**config.mk**
```make
export PLATFORM = ihp-sg13g2
export DESIGN_NAME = control_sequencer_flat
export DESIGN_NICKNAME = d
export VERILOG_FILES = /design/src/rtl/control_sequencer_if.sv /design/src/rtl/control_sequencer.sv /design/src/flat_wrapper.sv
export SDC_FILE = /design/constraint.sdc
export NUM_CORES = 1
export LEC_CHECK = 0
export ABC_AREA = 1
export BUFFER_PORTS_ARGS = -buffer_cell sg13g2_buf_2
export CAP_MARGIN = 15
export CORE_UTILIZATION = 43
export DETAILED_ROUTE_END_ITERATION = 10
export MAX_ROUTING_LAYER = Metal4
export PLACE_DENSITY = 0.77
export SLEW_MARGIN = 15
export SYNTH_ARGS = -nofsm -noshare
export SYNTH_HDL_FRONTEND = slang
export SYNTH_SLANG_ARGS = --single-unit
```
**constraint.sdc**
```tcl
create_clock -name clk -period 1.3 [get_ports clk]
set_clock_uncertainty 0.05 [all_clocks]
set_input_delay 0.195 -clock clk [delete_from_list [all_inputs] [get_ports clk]]
set_output_delay 0.195 -clock clk [all_outputs]
set_load 0.005 [all_outputs]
```
**src/rtl/control_sequencer_if.sv**
```systemverilog
// control_sequencer_if: bundles the sequencer's inputs (run, IR, optional step)
// and every control strobe it drives toward the bus datapath.
// Optional feature macro: SINGLE_STEP_EN (adds the step input).
interface control_sequencer_if #(
   parameter int CNT_W = 16
);
   logic             run;
   logic [31:0]      ir;
`ifdef SINGLE_STEP_EN
   logic             step;
`endif
   logic [7:0]       out_en;
   logic [9:0]       in_en;
   logic [2:0]       gr_sel;
   logic             rin;
   logic             rout;
   logic             ba_out;
   logic             inc_pc;
   logic             mem_rd;
   logic             mem_wr;
   logic [1:0]       mdr_sel;
   logic [3:0]       alu_op;
   logic             busy;
   logic             halted;
   logic [CNT_W-1:0] instr_count;

`ifdef SINGLE_STEP_EN
   modport master (
      input  run, ir, step,
      output out_en, in_en, gr_sel, rin, rout, ba_out, inc_pc,
             mem_rd, mem_wr, mdr_sel, alu_op, busy, halted, instr_count
   );
   modport slave (
      output run, ir, step,
      input  out_en, in_en, gr_sel, rin, rout, ba_out, inc_pc,
             mem_rd, mem_wr, mdr_sel, alu_op, busy, halted, instr_count
   );
`else
   modport master (
      input  run, ir,
      output out_en, in_en, gr_sel, rin, rout, ba_out, inc_pc,
             mem_rd, mem_wr, mdr_sel, alu_op, busy, halted, instr_count
   );
   modport slave (
      output run, ir,
      input  out_en, in_en, gr_sel, rin, rout, ba_out, inc_pc,
             mem_rd, mem_wr, mdr_sel, alu_op, busy, halted, instr_count
   );
`endif
endinterface

```
**src/rtl/control_sequencer.sv**
```systemverilog
// control_sequencer: hardwired Moore control unit for the 32-bit bus datapath.
// Fetch T0-T2, execute T3-T7 decoded from IR[31:27]; optional RAM wait states;
// counts retired instructions; HALT is left only through reset.
// Optional feature macro: SINGLE_STEP_EN (one instruction per rising edge of step).
module control_sequencer #(
   parameter int MEM_WAIT = 0,
   parameter int CNT_W    = 16
) (
   input  logic                clk,
   input  logic                reset,
   control_sequencer_if.master bus
);

   typedef enum logic [3:0] {
      S_IDLE, S_T0, S_T1, S_T2, S_T3, S_T4, S_T5, S_T6, S_T7, S_WAIT, S_HALT
   } state_t;

   localparam int WC_W = (MEM_WAIT > 1) ? $clog2(MEM_WAIT) : 1;
   localparam logic [WC_W-1:0] WAIT_LAST = WC_W'((MEM_WAIT > 0) ? (MEM_WAIT - 1) : 0);

   // out_en bit positions
   localparam int OE_PC   = 7;
   localparam int OE_MDR  = 6;
   localparam int OE_ZLO  = 5;
   localparam int OE_ZHI  = 4;
   localparam int OE_HI   = 3;
   localparam int OE_LO   = 2;
   localparam int OE_INP  = 1;
   localparam int OE_C    = 0;
   // in_en bit positions
   localparam int IE_PC   = 9;
   localparam int IE_MAR  = 8;
   localparam int IE_MDR  = 7;
   localparam int IE_IR   = 6;
   localparam int IE_Y    = 5;
   localparam int IE_ZLO  = 4;
   localparam int IE_ZHI  = 3;
   localparam int IE_HI   = 2;
   localparam int IE_LO   = 1;
   localparam int IE_OUTP = 0;
   // gr_sel bit positions
   localparam int GR_A    = 2;
   localparam int GR_B    = 1;
   localparam int GR_C    = 0;

   localparam logic [1:0] MDR_BUS = 2'b00;
   localparam logic [1:0] MDR_RAM = 2'b01;

   state_t           r_state;
   state_t           w_state_next;
   state_t           w_after_retire;
   logic [WC_W-1:0]  r_wait_cnt;
   logic [WC_W-1:0]  w_wait_cnt_next;
   logic             r_wait_exec;      // 1: the wait belongs to ld T6, 0: to fetch T1
   logic             w_wait_exec_next;
   logic [CNT_W-1:0] r_instr_count;
   logic             w_retire;
   logic             w_start;

   logic [4:0]       w_opcode;
   logic             w_op_rtype, w_op_imm, w_op_muldiv, w_op_unary;
   logic             w_op_ld, w_op_ldi, w_op_st, w_op_addr;
   logic             w_op_in, w_op_out, w_op_mfhi, w_op_mflo, w_op_halt, w_op_exec;
   logic [3:0]       w_alu_code;

   logic [7:0]       w_out_en;
   logic [9:0]       w_in_en;
   logic [2:0]       w_gr_sel;
   logic             w_rin, w_rout, w_ba_out, w_inc_pc, w_mem_rd, w_mem_wr;
   logic [1:0]       w_mdr_sel;
   logic [3:0]       w_alu_op;

   assign w_opcode = bus.ir[31:27];

`ifdef SINGLE_STEP_EN
   logic r_step_prev;
   logic w_unused_in;

   // Registered copy of step for rising-edge detection; an edge outside IDLE is simply lost
   always_ff @(posedge clk or negedge reset) begin
      if (!reset) r_step_prev <= 1'b0;
      else        r_step_prev <= bus.step;
   end

   assign w_start        = bus.step & ~r_step_prev;
   assign w_after_retire = S_IDLE;
   assign w_unused_in    = ^{bus.ir[26:0], bus.run};
`else
   logic w_unused_in;
   assign w_start        = bus.run;
   assign w_after_retire = bus.run ? S_T0 : S_IDLE;
   assign w_unused_in    = ^bus.ir[26:0];
`endif

   // Opcode classes and the ALU operation each arithmetic opcode selects
   always_comb begin
      w_op_ld     = (w_opcode == 5'h00);
      w_op_ldi    = (w_opcode == 5'h01);
      w_op_st     = (w_opcode == 5'h02);
      w_op_rtype  = (w_opcode >= 5'h03) && (w_opcode <= 5'h0A);
      w_op_imm    = (w_opcode >= 5'h0B) && (w_opcode <= 5'h0D);
      w_op_muldiv = (w_opcode == 5'h0E) || (w_opcode == 5'h0F);
      w_op_unary  = (w_opcode == 5'h10) || (w_opcode == 5'h11);
      w_op_in     = (w_opcode == 5'h16);
      w_op_out    = (w_opcode == 5'h17);
      w_op_mfhi   = (w_opcode == 5'h18);
      w_op_mflo   = (w_opcode == 5'h19);
      w_op_halt   = (w_opcode == 5'h1B);
      w_op_addr   = w_op_ld | w_op_ldi | w_op_st;
      w_op_exec   = w_op_addr | w_op_rtype | w_op_imm | w_op_muldiv | w_op_unary |
                    w_op_in | w_op_out | w_op_mfhi | w_op_mflo;
      case (w_opcode)
         5'h03:   w_alu_code = 4'd0;   // add
         5'h04:   w_alu_code = 4'd1;   // sub
         5'h05:   w_alu_code = 4'd4;   // shr
         5'h06:   w_alu_code = 4'd5;   // shl
         5'h07:   w_alu_code = 4'd6;   // ror
         5'h08:   w_alu_code = 4'd7;   // rol
         5'h09:   w_alu_code = 4'd2;   // and
         5'h0A:   w_alu_code = 4'd3;   // or
         5'h0B:   w_alu_code = 4'd0;   // addi
         5'h0C:   w_alu_code = 4'd2;   // andi
         5'h0D:   w_alu_code = 4'd3;   // ori
         5'h0E:   w_alu_code = 4'd8;   // mul
         5'h0F:   w_alu_code = 4'd9;   // div
         5'h10:   w_alu_code = 4'd10;  // neg
         5'h11:   w_alu_code = 4'd11;  // not
         default: w_alu_code = 4'd0;
      endcase
   end

   // Moore decode: strobes and next state from the state register and opcode only
   always_comb begin
      w_out_en         = '0;
      w_in_en          = '0;
      w_gr_sel         = '0;
      w_rin            = 1'b0;
      w_rout           = 1'b0;
      w_ba_out         = 1'b0;
      w_inc_pc         = 1'b0;
      w_mem_rd         = 1'b0;
      w_mem_wr         = 1'b0;
      w_mdr_sel        = MDR_BUS;
      w_alu_op         = 4'd0;
      w_retire         = 1'b0;
      w_state_next     = r_state;
      w_wait_cnt_next  = r_wait_cnt;
      w_wait_exec_next = r_wait_exec;

      case (r_state)
         S_IDLE: begin
            if (w_start) w_state_next = S_T0;
         end
         S_T0: begin
            w_out_en[OE_PC]  = 1'b1;
            w_in_en[IE_MAR]  = 1'b1;
            w_inc_pc         = 1'b1;
            w_in_en[IE_ZLO]  = 1'b1;
            w_state_next     = S_T1;
         end
         S_T1: begin
            w_mem_rd  = 1'b1;
            w_mdr_sel = MDR_RAM;
            if (MEM_WAIT == 0) begin
               w_out_en[OE_ZLO] = 1'b1;
               w_in_en[IE_PC]   = 1'b1;
               w_in_en[IE_MDR]  = 1'b1;
               w_state_next     = S_T2;
            end else begin
               // slow RAM: hold the read, commit nothing until the last wait cycle
               w_wait_cnt_next  = '0;
               w_wait_exec_next = 1'b0;
               w_state_next     = S_WAIT;
            end
         end
         S_WAIT: begin
            w_mem_rd  = 1'b1;
            w_mdr_sel = MDR_RAM;
            if (r_wait_cnt == WAIT_LAST) begin
               w_in_en[IE_MDR] = 1'b1;
               if (r_wait_exec) begin
                  w_state_next = S_T7;
               end else begin
                  w_out_en[OE_ZLO] = 1'b1;
                  w_in_en[IE_PC]   = 1'b1;
                  w_state_next     = S_T2;
               end
            end else begin
               w_wait_cnt_next = r_wait_cnt + WC_W'(1);
            end
         end
         S_T2: begin
            w_out_en[OE_MDR] = 1'b1;
            w_in_en[IE_IR]   = 1'b1;
            if (w_op_halt)      w_state_next = S_HALT;
            else if (w_op_exec) w_state_next = S_T3;
            else                w_retire     = 1'b1;   // nop and undefined opcodes
         end
         S_T3: begin
            if (w_op_addr) begin
               // base register via BAout so that R0 contributes zero
               w_gr_sel[GR_B] = 1'b1;
               w_ba_out       = 1'b1;
               w_in_en[IE_Y]  = 1'b1;
               w_state_next   = S_T4;
            end else if (w_op_rtype || w_op_imm || w_op_muldiv) begin
               w_gr_sel[GR_B] = 1'b1;
               w_rout         = 1'b1;
               w_in_en[IE_Y]  = 1'b1;
               w_state_next   = S_T4;
            end else if (w_op_unary) begin
               w_gr_sel[GR_B]  = 1'b1;
               w_rout          = 1'b1;
               w_alu_op        = w_alu_code;
               w_in_en[IE_ZLO] = 1'b1;
               w_state_next    = S_T4;
            end else if (w_op_in) begin
               w_out_en[OE_INP] = 1'b1;
               w_gr_sel[GR_A]   = 1'b1;
               w_rin            = 1'b1;
               w_retire         = 1'b1;
            end else if (w_op_out) begin
               w_gr_sel[GR_A]   = 1'b1;
               w_rout           = 1'b1;
               w_in_en[IE_OUTP] = 1'b1;
               w_retire         = 1'b1;
            end else if (w_op_mfhi || w_op_mflo) begin
               w_out_en[OE_HI]  = w_op_mfhi;
               w_out_en[OE_LO]  = w_op_mflo;
               w_gr_sel[GR_A]   = 1'b1;
               w_rin            = 1'b1;
               w_retire         = 1'b1;
            end else begin
               w_retire = 1'b1;
            end
         end
         S_T4: begin
            if (w_op_rtype) begin
               w_gr_sel[GR_C]  = 1'b1;
               w_rout          = 1'b1;
               w_alu_op        = w_alu_code;
               w_in_en[IE_ZLO] = 1'b1;
               w_state_next    = S_T5;
            end else if (w_op_muldiv) begin
               w_gr_sel[GR_A]  = 1'b1;
               w_rout          = 1'b1;
               w_alu_op        = w_alu_code;
               w_in_en[IE_ZLO] = 1'b1;
               w_in_en[IE_ZHI] = 1'b1;
               w_state_next    = S_T5;
            end else if (w_op_imm || w_op_addr) begin
               // immediate/offset from C; address forms always add
               w_out_en[OE_C]  = 1'b1;
               w_alu_op        = w_op_imm ? w_alu_code : 4'd0;
               w_in_en[IE_ZLO] = 1'b1;
               w_state_next    = S_T5;
            end else if (w_op_unary) begin
               w_out_en[OE_ZLO] = 1'b1;
               w_gr_sel[GR_A]   = 1'b1;
               w_rin            = 1'b1;
               w_retire         = 1'b1;
            end else begin
               w_retire = 1'b1;
            end
         end
         S_T5: begin
            w_out_en[OE_ZLO] = 1'b1;
            if (w_op_muldiv) begin
               w_in_en[IE_LO] = 1'b1;
               w_state_next   = S_T6;
            end else if (w_op_ld || w_op_st) begin
               w_in_en[IE_MAR] = 1'b1;
               w_state_next    = S_T6;
            end else begin
               w_gr_sel[GR_A] = 1'b1;
               w_rin          = 1'b1;
               w_retire       = 1'b1;
            end
         end
         S_T6: begin
            if (w_op_muldiv) begin
               w_out_en[OE_ZHI] = 1'b1;
               w_in_en[IE_HI]   = 1'b1;
               w_retire         = 1'b1;
            end else if (w_op_ld) begin
               w_mem_rd  = 1'b1;
               w_mdr_sel = MDR_RAM;
               if (MEM_WAIT == 0) begin
                  w_in_en[IE_MDR] = 1'b1;
                  w_state_next    = S_T7;
               end else begin
                  w_wait_cnt_next  = '0;
                  w_wait_exec_next = 1'b1;
                  w_state_next     = S_WAIT;
               end
            end else if (w_op_st) begin
               w_gr_sel[GR_A]  = 1'b1;
               w_rout          = 1'b1;
               w_mdr_sel       = MDR_BUS;
               w_in_en[IE_MDR] = 1'b1;
               w_state_next    = S_T7;
            end else begin
               w_retire = 1'b1;
            end
         end
         S_T7: begin
            if (w_op_ld) begin
               w_out_en[OE_MDR] = 1'b1;
               w_gr_sel[GR_A]   = 1'b1;
               w_rin            = 1'b1;
            end else if (w_op_st) begin
               w_mem_wr = 1'b1;
            end
            w_retire = 1'b1;
         end
         S_HALT: begin
            w_state_next = S_HALT;
         end
         default: begin
            w_state_next = S_IDLE;
         end
      endcase

      if (w_retire) w_state_next = w_after_retire;
   end

   // State, wait counter and retire counter; reset abandons any instruction in flight
   always_ff @(posedge clk or negedge reset) begin
      if (!reset) begin
         r_state       <= S_IDLE;
         r_wait_cnt    <= '0;
         r_wait_exec   <= 1'b0;
         r_instr_count <= '0;
      end else begin
         r_state     <= w_state_next;
         r_wait_cnt  <= w_wait_cnt_next;
         r_wait_exec <= w_wait_exec_next;
         if (w_retire) r_instr_count <= r_instr_count + CNT_W'(1);
      end
   end

   assign bus.out_en      = w_out_en;
   assign bus.in_en       = w_in_en;
   assign bus.gr_sel      = w_gr_sel;
   assign bus.rin         = w_rin;
   assign bus.rout        = w_rout;
   assign bus.ba_out      = w_ba_out;
   assign bus.inc_pc      = w_inc_pc;
   assign bus.mem_rd      = w_mem_rd;
   assign bus.mem_wr      = w_mem_wr;
   assign bus.mdr_sel     = w_mdr_sel;
   assign bus.alu_op      = w_alu_op;
   assign bus.busy        = (r_state != S_IDLE) && (r_state != S_HALT);
   assign bus.halted      = (r_state == S_HALT);
   assign bus.instr_count = r_instr_count;

endmodule

```
**src/flat_wrapper.sv**
```systemverilog
// flat-port wrapper written by rule: the top's interface ports become plain ports
module control_sequencer_flat 
#(
   parameter int MEM_WAIT = 0,
   parameter int CNT_W    = 16
)
  (clk, reset, bus_run, bus_ir, bus_out_en, bus_in_en, bus_gr_sel, bus_rin, bus_rout, bus_ba_out, bus_inc_pc, bus_mem_rd, bus_mem_wr, bus_mdr_sel, bus_alu_op, bus_busy, bus_halted, bus_instr_count);
  control_sequencer_if #(.CNT_W(CNT_W)) bus_i ();
  input  logic clk;
  input  logic reset;
  input wire logic [$bits(bus_i.run)-1:0] bus_run;
  input wire logic [$bits(bus_i.ir)-1:0] bus_ir;
  output wire logic [$bits(bus_i.out_en)-1:0] bus_out_en;
  output wire logic [$bits(bus_i.in_en)-1:0] bus_in_en;
  output wire logic [$bits(bus_i.gr_sel)-1:0] bus_gr_sel;
  output wire logic [$bits(bus_i.rin)-1:0] bus_rin;
  output wire logic [$bits(bus_i.rout)-1:0] bus_rout;
  output wire logic [$bits(bus_i.ba_out)-1:0] bus_ba_out;
  output wire logic [$bits(bus_i.inc_pc)-1:0] bus_inc_pc;
  output wire logic [$bits(bus_i.mem_rd)-1:0] bus_mem_rd;
  output wire logic [$bits(bus_i.mem_wr)-1:0] bus_mem_wr;
  output wire logic [$bits(bus_i.mdr_sel)-1:0] bus_mdr_sel;
  output wire logic [$bits(bus_i.alu_op)-1:0] bus_alu_op;
  output wire logic [$bits(bus_i.busy)-1:0] bus_busy;
  output wire logic [$bits(bus_i.halted)-1:0] bus_halted;
  output wire logic [$bits(bus_i.instr_count)-1:0] bus_instr_count;
  assign bus_i.run = bus_run;
  assign bus_i.ir = bus_ir;
  assign bus_out_en = bus_i.out_en;
  assign bus_in_en = bus_i.in_en;
  assign bus_gr_sel = bus_i.gr_sel;
  assign bus_rin = bus_i.rin;
  assign bus_rout = bus_i.rout;
  assign bus_ba_out = bus_i.ba_out;
  assign bus_inc_pc = bus_i.inc_pc;
  assign bus_mem_rd = bus_i.mem_rd;
  assign bus_mem_wr = bus_i.mem_wr;
  assign bus_mdr_sel = bus_i.mdr_sel;
  assign bus_alu_op = bus_i.alu_op;
  assign bus_busy = bus_i.busy;
  assign bus_halted = bus_i.halted;
  assign bus_instr_count = bus_i.instr_count;
  control_sequencer #(.MEM_WAIT(MEM_WAIT), .CNT_W(CNT_W)) u_core (.clk(clk), .reset(reset), .bus(bus_i));
endmodule
```
==> results.cfg <==
[run_status]
status = complete, but fails checks
violations = negative setup slack

[route]
via_per_inst = 5.56
wirelength_um = 8980
firstDrtPassIters = 4
drcViolationCount = 0
ant_nets = 0
dr_wl_metal4_um = 852
wl_per_cell_um = 22.6
wl_metal3_um = 3400
num_vias = 2213
drt-metal2-wl_um = 4730
drt_iter0_drc = 121

[hold_path]
worst_hold_path_type = in -> reg
whs_path_depth = 3
min_from = bus_run

[synthesis]
syn_area_um2 = 2720
synth.distinct_cells = 28
syn_nets = 257
ys_ff_latch = 20
yosys_warnings = 1
synth_compound_area_share_pct = 8.26
yosys.area.top_type = dfrbpq_1
synth.yosys.seq_area_share_pct = 36.0
yosysMostFrequentCell = nor2_1
muxShareOfSynthArea_pct = 0
synth_flop_cell = dfrbpq_1
synth-simple-area-share_pct = 40.2
synthTopCellsByCount = 34 x nor2_1, 32 x inv_1, 24 x nand2_1
synth_top_area_share_pct = 36.0
yosys-top-cells-area = dfrbpq_1 36%, nor2_1 9.1%, inv_1 6.4%
synth.avg_cell_area_um2 = 12.3
synth_comb_area_leader = simple AND/OR/NAND/NOR gates
synth_xor_area_share_pct = 5.33
synthCells = 222

[place]
io_buffers = 57
dp_cells = 342
dp_slack_ns = -0.203
dpl_cell_area_um2 = 3680
place_hpwl_um = 5410
gp_congestion = 0.582

[final_layout]
post-route-util_pct = 74.8
syn_to_final_growth_pct = 64.4
instances_no_fill = 398
final_layout_size_suffix_gt1_share_pct = 38.9
final_nets = 435
antennaDiodeCount = 0
final_cell_area_um2 = 4480

[pwr]
p_leak_nw = 137
vdd_drop_max_uv = 9060
power_mw = 3.04
power_density_nw_per_um2 = 679

[sta]
rsz0062_at_grt = true
setup_slack_ns = -0.253
fin_setup_tns_ns = -4.70
finalCriticalPeriod_ns = 1.55
fmax_mhz = 644
post-route-period-util_pct = 119
relSlewSlack_pct = 91.3
hold_viol = 0
setup_viol = 38
max_slew.worst_pin.slew_ns = 0.217
hold_ws_ns = 0.134
drv_fanout = 0
drv_slew = 0

[die]
num_io_pins = 86
dieArea_um2 = 13100
die_h_um = 115
initial_core_util_pct = 45.5
nWellTaps = 0
dieWidth_um = 115
core_area_um2 = 5990
rows = 20

[worst_setup_path]
startpoint_type = flop
crit_path_end_kind = output port
cp-startpoint = u_core.r_state[2]
rr_startpoint = u_core.r_state[2]
cp.required_ns = 1.05
reg2reg_depth = 15
crit_type = reg -> out
crit_fanout = 3
arrival_ns = 1.31

[clock_network]
cts_root_buf = buf_4
hold_buffers = 0
cts_max_level = 2
clkTransAtPathRegs_ns = 0.04
clk_path_buf_depth = 2
cts_tree = done
cts_made_buffers = 5
insertion_delay_ns = 0.18
clkSinkCount = 20

[global_routing]
antenna_found_initial = 0
overflow = 0
grt_pass1_vias = 2039
grt_pass1_wl_um = 12500
grt_max_degree = 9
grt_usage_pct = 11.6

[job]
cap_viol_max_count = 0
-- metal layers --
layer	global-route usage, %	part of all wire [%]	vias up
Metal5	-	0	-
Metal4	1.29	9.5	0
Metal3	11.2	38	139
Metal2	22.5	53	1004
Metal1	-	-	1070
-- layout by cell type, fill, tap and decap left out, types with 5 or more instances in the layout --
cell type / Yosys / layout
nand2_1: 24 / 19
inv_2: 5 / 9
nor2_1: 34 / 20
nand3_1: 19 / 19
nor2_2: 8 / 22
nand2_2: 7 / 12
buf_1: 4 / 93
buf_2: 1 / 76
o21ai_1: 10 / 10
inv_1: 32 / 25
nor3_2: 3 / 7
nor2b_1: 7 / 5
buf_4: 0 / 5
a21oi_1: 12 / 10
dfrbpq_1: 20 / 16
buf_8: 1 / 7
xnor2_1: 6 / 6
-- path summary, 6_finish.rpt --
| path | to | slack, ns |
|---|---|---|
| max reg2reg | u_core.bus.instr_count[14] | -0.21 |
| min | u_core.r_state[0] | 0.13 |
| min in group asynchronous | u_core.bus.instr_count[9] | 0.20 |
| min reg2reg | u_core.bus.instr_count[12] | 0.25 |
| max in group asynchronous | u_core.bus.instr_count[1] | 0.72 |
| max | bus_gr_sel[2] | -0.25 |
-- cell type report --
type                    instances  area (µm²)
flip-flops and latches         20         987
repair buffers                177        1570
multi-input cells             158        1600
inverters                      37         234
fillers                       235        1510
clock buffers                   5        72.6
tie cells                       1        7.26
-- timing repair --
item,4_1_cts,5_1_grt
resized for setup,27,50
setup endpoints to repair,25,49
setup buffers,43,15
pin swaps,13,28
-- registers in the layout (all words and copies together), names as in the netlist --
| register | count |
|---|---|
| u_core.r_state | 4 |
| u_core.bus.instr_count | 16 |
-- kinds of logic (layout without fill, tap and decap cells) --
| family | after synthesis | in the layout |
|---|---|---|
| xor gates and xnor gates | 10 | 10 |
| other | 1 | 1 |
| AOI/OAI and AO/OA | 24 | 24 |
| and+or+nand+nor | 124 | 124 |
| buffers and inverters | 43 | 219 |
| DFF | 20 | 20 |
-- worst max-delay path, cell delays in order, from the launching register on --
cell and delay, ns:
dfrbpq_2 0.20, inv_2 0.04, nor2_2 0.08, buf_2 0.11, inv_4 0.03, nor2_2 0.07, buf_2 0.10, inv_4 0.03
buf_8 0.07, nor2_2 0.08, a21oi_2 0.09, nor2b_2 0.10, nand2b_1 0.05, buf_2 0.08
-- where the power goes --
| group | total (mW) | switching [mW] | internal (mW) |
|---|---|---|---|
| Sequential | 1.17 | 0.118 | 1.05 |
| Clock | 0.274 | 0.133 | 0.141 |
| Combinational | 1.60 | 0.792 | 0.805 |
Note: power is estimated with default switching activity, not from simulation.
